==> config.mk <==
export PLATFORM = ihp-sg13g2
export DESIGN_NAME = pixel_write_queue_flat
export DESIGN_NICKNAME = d
export VERILOG_FILES = /design/src/rtl/pixel_write_queue_if.sv /design/src/rtl/pixel_write_queue.sv /design/src/flat_wrapper.sv
export SDC_FILE = /design/constraint.sdc
export NUM_CORES = 1
export LEC_CHECK = 0
export CAP_MARGIN = 20
export CORE_UTILIZATION = 35
export DETAILED_ROUTE_END_ITERATION = 10
export DONT_BUFFER_PORTS = 1
export SLEW_MARGIN = 20
export SYNTH_ARGS = -nofsm -noshare
export SYNTH_HDL_FRONTEND = slang
export SYNTH_SLANG_ARGS = --single-unit
==> constraint.sdc <==
create_clock -name iCLK -period 5.2 [get_ports iCLK]
set_input_delay 0 -clock iCLK [delete_from_list [all_inputs] [get_ports iCLK]]
set_output_delay 0 -clock iCLK [all_outputs]
set_load 0.05 [all_outputs]
==> src/rtl/pixel_write_queue_if.sv <==
// Rasterizer-to-framebuffer bus: pixel handshake in, SRAM write strobe out.
// The master side is the rasterizer/display; the slave side is the queue.
interface pixel_write_queue_if #(
    parameter int ADDR_W = 18
);
    logic              iPIX_VALID;
    logic [15:0]       iPIX_X;
    logic [15:0]       iPIX_Y;
    logic [15:0]       iPIX_COLOR;
    logic              oPIX_READY;
    logic              iVIDEO_ON;
    logic [ADDR_W-1:0] oMEM_ADDR;
    logic [15:0]       oGPU_DATA;
    logic              oMEM_WRITE;
    logic              oMEM_READ;
    logic              oEMPTY;
    logic [15:0]       oCLIP_CNT;

    modport master (
        output iPIX_VALID, iPIX_X, iPIX_Y, iPIX_COLOR, iVIDEO_ON,
        input  oPIX_READY, oMEM_ADDR, oGPU_DATA, oMEM_WRITE, oMEM_READ, oEMPTY, oCLIP_CNT
    );

    modport slave (
        input  iPIX_VALID, iPIX_X, iPIX_Y, iPIX_COLOR, iVIDEO_ON,
        output oPIX_READY, oMEM_ADDR, oGPU_DATA, oMEM_WRITE, oMEM_READ, oEMPTY, oCLIP_CNT
    );
endinterface

==> src/rtl/pixel_write_queue.sv <==
// Clips and queues rasterizer pixels, then writes them to the SRAM framebuffer
// only while video is blanked, using a SETUP/STROBE write cycle per pixel.
module pixel_write_queue #(
    parameter int DEPTH    = 16,
    parameter int SCREEN_W = 640,
    parameter int SCREEN_H = 480,
    parameter int ADDR_W   = 18
) (
    input  logic               iCLK,
    input  logic               iRST_N,
    pixel_write_queue_if.slave bus
);
    localparam int PTR_W   = $clog2(DEPTH);
    localparam int CNT_W   = PTR_W + 1;
    localparam int ENTRY_W = ADDR_W + 16;
    localparam logic [31:0] SCREEN_W_U = SCREEN_W;
    localparam logic [31:0] SCREEN_H_U = SCREEN_H;

    typedef enum logic [1:0] {IDLE, SETUP, STROBE} state_t;

    state_t             state_q, state_d;
    logic [ENTRY_W-1:0] fifo_mem [DEPTH];
    logic [PTR_W-1:0]   wr_ptr_q, rd_ptr_q;
    logic [CNT_W-1:0]   count_q;
    logic               ready_en_q;
    logic [ADDR_W-1:0]  mem_addr_q, mem_addr_d;
    logic [15:0]        gpu_data_q, gpu_data_d;
    logic               mem_write_q;
    logic [15:0]        clip_cnt_q;

    logic               pix_ready, accept, in_bounds, push, pop, load;
    logic [ADDR_W-1:0]  push_addr;
    logic [ENTRY_W-1:0] push_entry, head_entry, next_head_entry, load_entry;

    assign pix_ready = ready_en_q && (count_q < CNT_W'(DEPTH));
    assign accept    = bus.iPIX_VALID && pix_ready;
    assign in_bounds = (32'(bus.iPIX_X) < SCREEN_W_U) && (32'(bus.iPIX_Y) < SCREEN_H_U);
    assign push      = accept && in_bounds;

    // Full-width product, then keep the low ADDR_W bits of the linear address.
    assign push_addr  = ADDR_W'(32'(bus.iPIX_Y) * SCREEN_W_U + 32'(bus.iPIX_X));
    assign push_entry = {push_addr, bus.iPIX_COLOR};

    // When the only queued entry pops while a new pixel lands, forward it directly.
    assign head_entry      = fifo_mem[rd_ptr_q];
    assign next_head_entry = (count_q > CNT_W'(1)) ? fifo_mem[rd_ptr_q + PTR_W'(1)] : push_entry;

    always_comb begin
        state_d    = state_q;
        pop        = 1'b0;
        load       = 1'b0;
        load_entry = head_entry;
        unique case (state_q)
            IDLE: begin
                if (count_q != '0 && !bus.iVIDEO_ON) begin
                    state_d = SETUP;
                    load    = 1'b1;
                end
            end
            SETUP: begin
                state_d = bus.iVIDEO_ON ? IDLE : STROBE;
            end
            STROBE: begin
                pop = 1'b1;
                if ((count_q > CNT_W'(1) || push) && !bus.iVIDEO_ON) begin
                    state_d    = SETUP;
                    load       = 1'b1;
                    load_entry = next_head_entry;
                end else begin
                    state_d = IDLE;
                end
            end
            default: state_d = IDLE;
        endcase
    end

    always_comb begin
        mem_addr_d = mem_addr_q;
        gpu_data_d = gpu_data_q;
        if (load) begin
            mem_addr_d = load_entry[ENTRY_W-1:16];
            gpu_data_d = load_entry[15:0];
        end
    end

    always_ff @(posedge iCLK) begin
        if (!iRST_N) begin
            state_q     <= IDLE;
            wr_ptr_q    <= '0;
            rd_ptr_q    <= '0;
            count_q     <= '0;
            ready_en_q  <= 1'b0;
            mem_addr_q  <= '0;
            gpu_data_q  <= '0;
            mem_write_q <= 1'b0;
            clip_cnt_q  <= '0;
        end else begin
            state_q     <= state_d;
            ready_en_q  <= 1'b1;
            mem_addr_q  <= mem_addr_d;
            gpu_data_q  <= gpu_data_d;
            mem_write_q <= (state_d == STROBE);
            count_q     <= count_q + CNT_W'(push) - CNT_W'(pop);
            if (push) begin
                wr_ptr_q <= wr_ptr_q + PTR_W'(1);
            end
            if (pop) begin
                rd_ptr_q <= rd_ptr_q + PTR_W'(1);
            end
            if (accept && !in_bounds && clip_cnt_q != 16'hFFFF) begin
                clip_cnt_q <= clip_cnt_q + 16'd1;
            end
        end
    end

    // Storage carries no reset; occupancy is tracked by the pointers and count.
    always_ff @(posedge iCLK) begin
        if (push) begin
            fifo_mem[wr_ptr_q] <= push_entry;
        end
    end

    assign bus.oPIX_READY = pix_ready;
    assign bus.oMEM_ADDR  = mem_addr_q;
    assign bus.oGPU_DATA  = gpu_data_q;
    assign bus.oMEM_WRITE = mem_write_q;
    assign bus.oMEM_READ  = 1'b0;
    assign bus.oEMPTY     = (count_q == '0) && (state_q == IDLE);
    assign bus.oCLIP_CNT  = clip_cnt_q;
endmodule

==> src/flat_wrapper.sv <==
// flat-port wrapper written by rule: the top's interface ports become plain ports
module pixel_write_queue_flat 
#(
    parameter int DEPTH    = 16,
    parameter int SCREEN_W = 640,
    parameter int SCREEN_H = 480,
    parameter int ADDR_W   = 18
)
  (iCLK, iRST_N, bus_iPIX_VALID, bus_iPIX_X, bus_iPIX_Y, bus_iPIX_COLOR, bus_iVIDEO_ON, bus_oPIX_READY, bus_oMEM_ADDR, bus_oGPU_DATA, bus_oMEM_WRITE, bus_oMEM_READ, bus_oEMPTY, bus_oCLIP_CNT);
  pixel_write_queue_if #(.ADDR_W(ADDR_W)) bus_i ();
  input  logic iCLK;
  input  logic iRST_N;
  input wire logic [$bits(bus_i.iPIX_VALID)-1:0] bus_iPIX_VALID;
  input wire logic [$bits(bus_i.iPIX_X)-1:0] bus_iPIX_X;
  input wire logic [$bits(bus_i.iPIX_Y)-1:0] bus_iPIX_Y;
  input wire logic [$bits(bus_i.iPIX_COLOR)-1:0] bus_iPIX_COLOR;
  input wire logic [$bits(bus_i.iVIDEO_ON)-1:0] bus_iVIDEO_ON;
  output wire logic [$bits(bus_i.oPIX_READY)-1:0] bus_oPIX_READY;
  output wire logic [$bits(bus_i.oMEM_ADDR)-1:0] bus_oMEM_ADDR;
  output wire logic [$bits(bus_i.oGPU_DATA)-1:0] bus_oGPU_DATA;
  output wire logic [$bits(bus_i.oMEM_WRITE)-1:0] bus_oMEM_WRITE;
  output wire logic [$bits(bus_i.oMEM_READ)-1:0] bus_oMEM_READ;
  output wire logic [$bits(bus_i.oEMPTY)-1:0] bus_oEMPTY;
  output wire logic [$bits(bus_i.oCLIP_CNT)-1:0] bus_oCLIP_CNT;
  assign bus_i.iPIX_VALID = bus_iPIX_VALID;
  assign bus_i.iPIX_X = bus_iPIX_X;
  assign bus_i.iPIX_Y = bus_iPIX_Y;
  assign bus_i.iPIX_COLOR = bus_iPIX_COLOR;
  assign bus_i.iVIDEO_ON = bus_iVIDEO_ON;
  assign bus_oPIX_READY = bus_i.oPIX_READY;
  assign bus_oMEM_ADDR = bus_i.oMEM_ADDR;
  assign bus_oGPU_DATA = bus_i.oGPU_DATA;
  assign bus_oMEM_WRITE = bus_i.oMEM_WRITE;
  assign bus_oMEM_READ = bus_i.oMEM_READ;
  assign bus_oEMPTY = bus_i.oEMPTY;
  assign bus_oCLIP_CNT = bus_i.oCLIP_CNT;
  pixel_write_queue #(.DEPTH(DEPTH), .SCREEN_W(SCREEN_W), .SCREEN_H(SCREEN_H), .ADDR_W(ADDR_W)) u_core (.iCLK(iCLK), .iRST_N(iRST_N), .bus(bus_i));
endmodule
After elaboration in Yosys (flattened, before gate mapping)
Memory sizes are Yosys's and may differ from the RTL's. A register that Yosys moved wholly into a read port is not among the register bits.
Index checks and enable logic that the tools add are counted.
Word-level totals
  bits in registers: 67
  memory bits (writable): 544
  bits of input ports: 52
  output and inout port bits: 54
  word-level logic and storage cells: 56
  memories kept: 1
Operators by class
  add/sub/neg operators: 6
  multipliers: 1
  order comparisons: 4
  equal/unequal tests: 4
  mux-type cells: 16
  reduce and logical (&&, ||, !) cells: 15
Memories
  u_core.fifo_mem: words 16, bits a word 34, read ports 2, clocked after memory_dff 1, write ports 1, RTL line pixel_write_queue.sv:22  | logic [ENTRY_W-1:0] fifo_mem [DEPTH];
Operator list (count)
  $mux W34: 3
  $add A18 B16 Y18: 1
  $add A16 B1 Y16 const B: 1
  $lt A16 B10 Y1 const B: 1
  $lt A16 B9 Y1 const B: 1
  $mul A16 B3 Y11 const B: 1
  $ne A16 B16 Y1 const B: 1
  $logic_and A1 B1 Y1: 9
  $add A4 B1 Y4 const B: 2
  $mux W4: 2
  $mux W1: 7
  $pmux W2 S3: 1
  $add A5 B1 Y5: 1
  $gt A5 B1 Y1 const B: 1
  $logic_not A5 Y1: 1
  $lt A5 B5 Y1 const B: 1
  $reduce_bool A5 Y1: 1
  $sub A5 B1 Y5: 1
  $eq A2 B2 Y1 const B: 2
  $mux W2: 2
  $eq A2 B1 Y1 const B: 1
  $logic_not A1 Y1: 2
  $logic_not A2 Y1: 1
  $pmux W1 S2: 1
  $logic_or A1 B1 Y1: 1

Depth between registers and ports, before layout
Gate-level depths: netlist (run 1).
  depth after elaboration: 9
  gate-level depth with buffers: 16

Worst setup path after synthesis (run 1)
No wires, ideal clock.
  path type: reg-to-reg
  start point: register u_core.count_q[4]
  end point: memory u_core.fifo_mem[13][10] (netlist bit)
  setup time: 0.122 ns
  arrival: 1.771 ns
  data required time: 5.078 ns
  setup slack: 3.306 ns
  cell stages (with the launch flop): 13
  period minus slack after synthesis: 1.894 ns
  path through: dfrbpq_1 buf_1 nor2b_1 nand2_1 nor3_1 buf_2 nand2_1 nor2_1 buf_2 and3_1 buf_2 buf_4 mux2_1
Between the ends
  word-level cells in the longest chain between the ends: 6
RTL lines
  start: declaration: RTL line pixel_write_queue.sv:24  | logic [CNT_W-1:0] count_q;
  start signal: assignment: RTL line pixel_write_queue.sv:103  | count_q <= count_q + CNT_W'(push) - CNT_W'(pop);
  $lt A5 B5 Y1: RTL line pixel_write_queue.sv:35  | assign pix_ready = ready_en_q && (count_q < CNT_W'(DEPTH));
  $logic_and A1 B1 Y1: RTL line pixel_write_queue.sv:35
  via bus_oPIX_READY: RTL line flat_wrapper.sv:18  | output wire logic [$bits(bus_i.oPIX_READY)-1:0] bus_oPIX_READY;
  $logic_and A1 B1 Y1: RTL line pixel_write_queue.sv:36  | assign accept = bus.iPIX_VALID && pix_ready;
  $logic_and A1 B1 Y1: RTL line pixel_write_queue.sv:38  | assign push = accept && in_bounds;
  $mux W1: RTL line pixel_write_queue.sv:118  | if (push) begin
  $mux W1 (implied by the code): RTL line pixel_write_queue.sv:119  | fifo_mem[wr_ptr_q] <= push_entry;
  end: declaration: RTL line pixel_write_queue.sv:22
The timed path passes the listed nets, and every way through them passes these cells.

Final worst setup path (run 1)
  start point: register u_core.count_q[4]
  end point: memory u_core.fifo_mem[5][17] (netlist bit)
Same word-level chain as after synthesis.

==> results.yml, run 1 <==
power_and_ir_drop:
  powerDensity_nw_per_um2: 157
  p_comb_share_pct: 3.1
  switching_power_mw: 1.70
  ir_drop_v: 0.00339
  swShare_pct: 15.6
  seqPwrFrac_pct: 58.7
  leakagePower_nw: 6780
  p_total_mw: 10.9
  p_int_mw: 9.19
  p_clk_share_pct: 38.2
detailed_routing:
  drcViolationCount: 0
  wl_per_cell_um: 39.4
  ant_nets: 0
  viasPerCell: 6.59
  dr.pass1.iters: 5
  drt_iter0_drc: 1119
  totalWireLength_mm: 128
  num_vias: 21500
floorplanning:
  io-pin-count: 106
  dieHeight_um: 451
  initial_core_util_pct: 35.4
  fp-row-count: 109
  chipWidth_um: 451
  core_area_sq_um: 171000
  taps: 0
  die-area_sq_um: 204000
logic_synthesis:
  synthSimpleGateAreaFrac_pct: 6.13
  ys_warn_count: 1
  synth.avg_cell_area_sq_um: 24.1
  synth_cells: 2518
  synthXorXnorAreaFrac_pct: 1.39
  synth_ff_type: "dfrbpq_1"
  netlist_area_sq_um: 60600
  synth-compound-area-share_pct: 4.86
  seq_area_frac_synth_pct: 49.6
  ys_ff_latch: 614
  synth_cell_type_count: 40
  synth_comb_area_leader: "multiplexers"
  synth.mux.area_fraction_pct: 33.0
cts:
  cts_setup_buffers: 0
  clk_pin_slew_ns: 0.02
  clock_latency_ns: 0.35
  cts_max_path_buffers: 3
  htree_levels: 4
  numCtsBuffers: 94
  cts_tree: "built"
  clock-sinks: 614
  clockRootBuffer: "buf_16"
timing:
  period_minus_slack_ns: 3.03
  tns_ns: 0
  max_freq_ghz: 0.330
  worst_pin_slew_ns: 1.54
  rsz0062_at_grt: "no"
  skew_ns: 0.0200
  slew_viol_final: 0
  slew_headroom_pct: 38.8
  hold_viol: 0
  fanout_violations: 1
  final.period_utilization_pct: 58.3
  setup_viol: 0
finish:
  final_cell_mix: "614 x dfrbpq_1, 614 x tiehi, 398 x mux2_1"
  drive_gt1_share_pct: 3.38
  antenna_cells: 0
  syn_to_final_growth_pct: 14.4
  final_nets: 3308
global_route:
  grtUsageTotal_pct: 7.95
  antenna_found_initial: 0
  grt_max_degree: 18
  grt.overflow.total: 0
  grt_pass1_wl_mm: 185
  grt_pass1_vias: 22500
critical_path:
  worst-path-max-fanout: 8
  cp.arrival_ns: 3.25
  cp.required_ns: 5.42
  critPathLaunchType: "register"
  crit_type: "register to register"
  setup.worst_path.end_class: "register"
place:
  hpwlAfterDp_mm: 95.1
  port_buffers: 0
  gp_congestion: 0.472
run_status:
  violations: "max-fanout violations"
  status: "complete, but fails checks"
job:
  max-cap-violations: 0
min_path:
  worstHoldPathType: "primary input to register"
registers in the layout, summed over array words and instances, names as in the netlist, named ones only:
signal and cells:
u_core.fifo_mem 544, u_core.bus.oMEM_ADDR 18, u_core.bus.oCLIP_CNT 16, u_core.bus.oGPU_DATA 16, u_core.count_q 5, u_core.rd_ptr_q 4, u_core.wr_ptr_q 4, u_core.bus.oMEM_WRITE 1
u_core.ready_en_q 1, u_core.state_q 1
final timing paths:
check	from	to	slack (ns)	cells past startpoint
max	u_core.count_q[4]	u_core.fifo_mem[5][17]	2.17	9
min	bus_iPIX_X[12]	u_core.fifo_mem[1][28]	0.07	3
max reg2reg	u_core.count_q[4]	u_core.fifo_mem[5][17]	2.17	9
min reg2reg	u_core.fifo_mem[11][33]	u_core.fifo_mem[11][33]	0.30	2
synth_stat cells (14+ instances only):
cell type	number	share of area, %
xnor2_1	35	0.84
buf_2	61	0.91
o21ai_1	213	3.2
a21oi_1	68	1.0
dfrbpq_1	614	50
nand2_1	266	3.2
nor3_1	14	0.21
buf_1	200	2.4
xor2_1	23	0.55
nor2_1	92	1.1
buf_4	38	0.91
inv_1	18	0.16
mux4_1	335	21
nand3_1	26	0.39
mux2_1	398	12
critical path, stage by stage (launching register included):
cell	delay, ns
dfrbpq_1	0.20
nor2b_1	0.58
nand2_1	0.19
nor3_1	0.30
nand2_1	0.20
nor2_1	0.28
and2_1	0.29
buf_1	0.34
buf_1	0.32
mux2_1	0.22
metrics by stage:
| step | cell area [sq um] | cells | setup slack (ns) | hold WS [ns] | utilization (%) |
|---|---|---|---|---|---|
| 6_report | 69300 | 3258 | 2.17 | 0.0744 | 40.5 |
| 5_1_grt | 69300 | 3258 | 1.95 | 0.00347 | 40.5 |
| 4_1_cts | 69000 | 3210 | 2.16 | 0.0133 | 40.3 |
| 3_5_place_dp | 64000 | 3075 | 2.15 | 0.0695 | 37.4 |
| 3_3_place_gp | 64000 | 3075 | 2.19 | 0.0693 | 37.4 |
| 2_1_floorplan | 65100 | 3131 | 3.31 | 0.0322 | - |
cell families (layout without fill, tap and decap cells):
family / after synthesis / after routing
other: 2 / 615
XOR/XNOR: 58 / 58
multiplexers: 733 / 733
buffers and inverters: 329 / 456
AND/OR/NAND/NOR: 470 / 470
AO/OA/AOI/OAI: 312 / 312
flip-flops: 614 / 614
routing by layer:
layer,up-vias,global-route usage (%),wire (um)
Metal1,11000,-,-
Metal2,10200,18.5,66000
Metal3,244,13.7,60600
Metal4,0,0.0428,1630
Metal5,-,0,0
power by group through the flow:
stage                     Sequential [mW]  Clock, mW  Combinational [mW]
final                                6.40       4.17               0.333
after floorplan                      6.45          0               0.271
after global routing                 6.40       4.37               0.377
after detailed placement             6.46          0               0.265
after global placement               6.46          0               0.268
after CTS                            6.40       4.20               0.318
repair_timing:
| action | 4_1_cts | 5_1_grt |
|---|---|---|
| hold buffers | 37 | 0 |
| resized for setup | 0 | 0 |
| hold endpoints to repair | 416 | 0 |
final cells by class:
class,count,area [sq um]
fillers,9965,102000
flip-flops and latches,614,30100
multi-input cells,1573,27500
tie cells,615,4460
clock buffers,97,4400
repair buffers,340,2810
inverters,18,98.0
clock inverters,1,7.26
Power figures use the tool's default switching activity.
==> inputs of run 2 (changes only) <==
==> constraint.sdc (replaced) <==
create_clock -name iCLK -period 3.1 [get_ports iCLK]
set_input_delay 0 -clock iCLK [delete_from_list [all_inputs] [get_ports iCLK]]
set_output_delay 0 -clock iCLK [all_outputs]
set_load 0.05 [all_outputs]
==> run 2 against run 1 <==
The flow still finishes with violations (max-fanout violations). Power is 68% higher. First-iteration DRC count is 0.80% higher. Sequential share of layout area is 0.21 points lower. Wire length is 0.39% higher. Sequential power is 67% higher. Count of clock-buffer cells in the layout stayed put. Combinational power is 65% higher. Clock skew is 0.0078 ns lower. Non-clock buffer count is 40 higher. Highest routed layer unchanged. Largest cell class unchanged.
==> results.yml, run 2 (synthesis gave the netlist of run 1 again) <==
timing:
  tns_ns: 0
  setup_ws_ns: 0.458
  worst_pin_slew_ns: 0.678
  rsz0062_at_grt: "no"
  skew_ns: 0.0122
  period_minus_slack_ns: 2.64
  final.period_utilization_pct: 85.2
  hold_viol: 0
  slew_viol_final: 0
  fanout_violations: 1
  slew_headroom_pct: 72.9
  max_freq_ghz: 0.378
  setup_viol: 0
floorplanning:
  die-area_sq_um: 204000
  fp-row-count: 109
  core_area_sq_um: 171000
  chipWidth_um: 451
  initial_core_util_pct: 35.4
  taps: 0
  io-pin-count: 106
  dieHeight_um: 451
finish:
  final_cell_mix: "614 x dfrbpq_1, 614 x tiehi, 398 x mux2_1"
  antenna_cells: 0
  regMostFlops: "u_core.fifo_mem"
  final_nets: 3348
  fillers: 9908
  syn_to_final_growth_pct: 15.0
  stdcell_count: 3298
  largest_register_ffs: 544
  drive_gt1_share_pct: 4.28
critical_path:
  reg2reg_slack_ns: 0.46
  worst-path-max-fanout: 8
  cp.required_ns: 3.32
  ff2ff_path_depth: 8
  crit_type: "register to register"
  critPathLaunchType: "register"
  setup.worst_path.end_class: "register"
  r2r-end: "u_core.fifo_mem[15][18]"
  r2r-start: "u_core.count_q[4]"
  cp.arrival_ns: 2.86
power_and_ir_drop:
  p_total_mw: 18.3
  switching_power_mw: 2.85
  p_comb_share_pct: 3.0
  p_int_mw: 15.4
  seqPwrFrac_pct: 58.8
  powerDensity_nw_per_um2: 262
  swShare_pct: 15.6
  leakagePower_nw: 6760
  p_clk_share_pct: 38.2
  ir_drop_v: 0.00669
detailed_routing:
  viasPerCell: 6.56
  ant_nets: 0
  drt-metal2-wl_mm: 65.3
  dr.pass1.iters: 5
  num_vias: 21700
  dr_wl_metal4_mm: 2.24
  totalWireLength_mm: 129
  drcViolationCount: 0
  drt_iter0_drc: 1128
  wl_per_cell_um: 39.0
  wl_metal3_mm: 61.2
cts:
  cts_max_path_buffers: 3
  htree_levels: 4
  cts_setup_buffers: 0
  ctsHoldBuffers: 33
  clk_pin_slew_ns: 0.02
  numCtsBuffers: 94
  clock_latency_ns: 0.35
  post_cts_resized: 0
  clock-sinks: 614
  cts_tree: "built"
  clockRootBuffer: "buf_16"
place:
  dp.cells: 3118
  pre_cts_slack_ns: 0.339
  gp_congestion: 0.472
  port_buffers: 0
  hpwlAfterDp_mm: 94.3
global_route:
  use_metal2_pct: 18.3
  antenna_found_initial: 0
  grt_use_metal3_pct: 13.9
  grtUsageTotal_pct: 7.99
  use_metal4_pct: 0.106
  grt_max_degree: 18
  grt_pass1_vias: 22800
  grt_busiest_layer: "Metal2"
  grt_pass1_wl_mm: 186
  grt.overflow.total: 0
min_path:
  worstHoldPathType: "primary input to register"
  min_path_cells: 4
  min-delay-start: "bus_iPIX_Y[8]"
  min_to: "u_core.fifo_mem[2][33]"
job:
  max-cap-violations: 0
run_status:
  violations: "max-fanout violations"
  status: "complete, but fails checks"
run 2: changes by cell type in the layout (fill, tap and decap cells not counted), sizes merged:
cell         delta
dlygate4sd3     -4
buf            +44
run 2: area by class of cell:
type | count | area [sq um] | area share, %
tie cells | 615 | 4460 | 6.40
flip-flops and latches | 614 | 30100 | 43.2
repair buffers | 380 | 3150 | 4.52
inverters | 18 | 98.0 | 0.141
clock buffers | 97 | 4400 | 6.31
multi-input cells | 1573 | 27500 | 39.5
clock inverters | 1 | 7.26 | 0.0104
run 2: power groups by stage:
stage	combinational, mW	sequential (mW)	clock [mW]
floorplan	0.455	10.8	0
global placement	0.447	10.8	0
detailed placement	0.445	10.8	0
CTS	0.525	10.7	7.02
global route	0.622	10.7	7.31
finish	0.551	10.7	6.98
run 2: worst max path at each step:
| stage | startpoint | endpoint | slack, ns | cells after the start |
|---|---|---|---|---|
| 2_1_floorplan | u_core.count_q[4] | u_core.fifo_mem[13][10] | 1.21 | 12 |
| 3_3_place_gp | bus_iPIX_X[12] | u_core.fifo_mem[15][15] | 0.35 | 8 |
| 3_5_place_dp | u_core.count_q[4] | u_core.fifo_mem[15][13] | 0.34 | 8 |
| 4_1_cts | u_core.count_q[4] | u_core.fifo_mem[15][18] | 0.37 | 8 |
| 5_1_grt | u_core.count_q[4] | u_core.fifo_mem[15][18] | 0.13 | 8 |
| 6_report | u_core.count_q[4] | u_core.fifo_mem[15][18] | 0.46 | 8 |
run 2: through the flow:
step                util, %  cell area [sq um]  hold slack [ns]
floorplan                 -              65100           0.0322
global placement       37.6              64400           0.0649
detailed placement     37.6              64400           0.0645
CTS                    40.5              69300          0.00271
global route           40.7              69700           0.0147
finish                 40.7              69700           0.0647
run 2: worst max-delay path: stages (launching register included):
cell	delay (ns)
dfrbpq_1	0.21
nor2b_1	0.21
nand2_1	0.16
nor3_1	0.39
nand2_1	0.22
nor2_2	0.17
nand3_1	0.59
buf_1	0.38
mux2_1	0.20
run 2: layer usage:
| metal | vias to the layer above | part of all wire (%) |
|---|---|---|
| Metal4 | 0 | 1.7 |
| Metal2 | 10300 | 51 |
| Metal3 | 268 | 48 |
| Metal1 | 11100 | - |
| Metal5 | - | 0 |
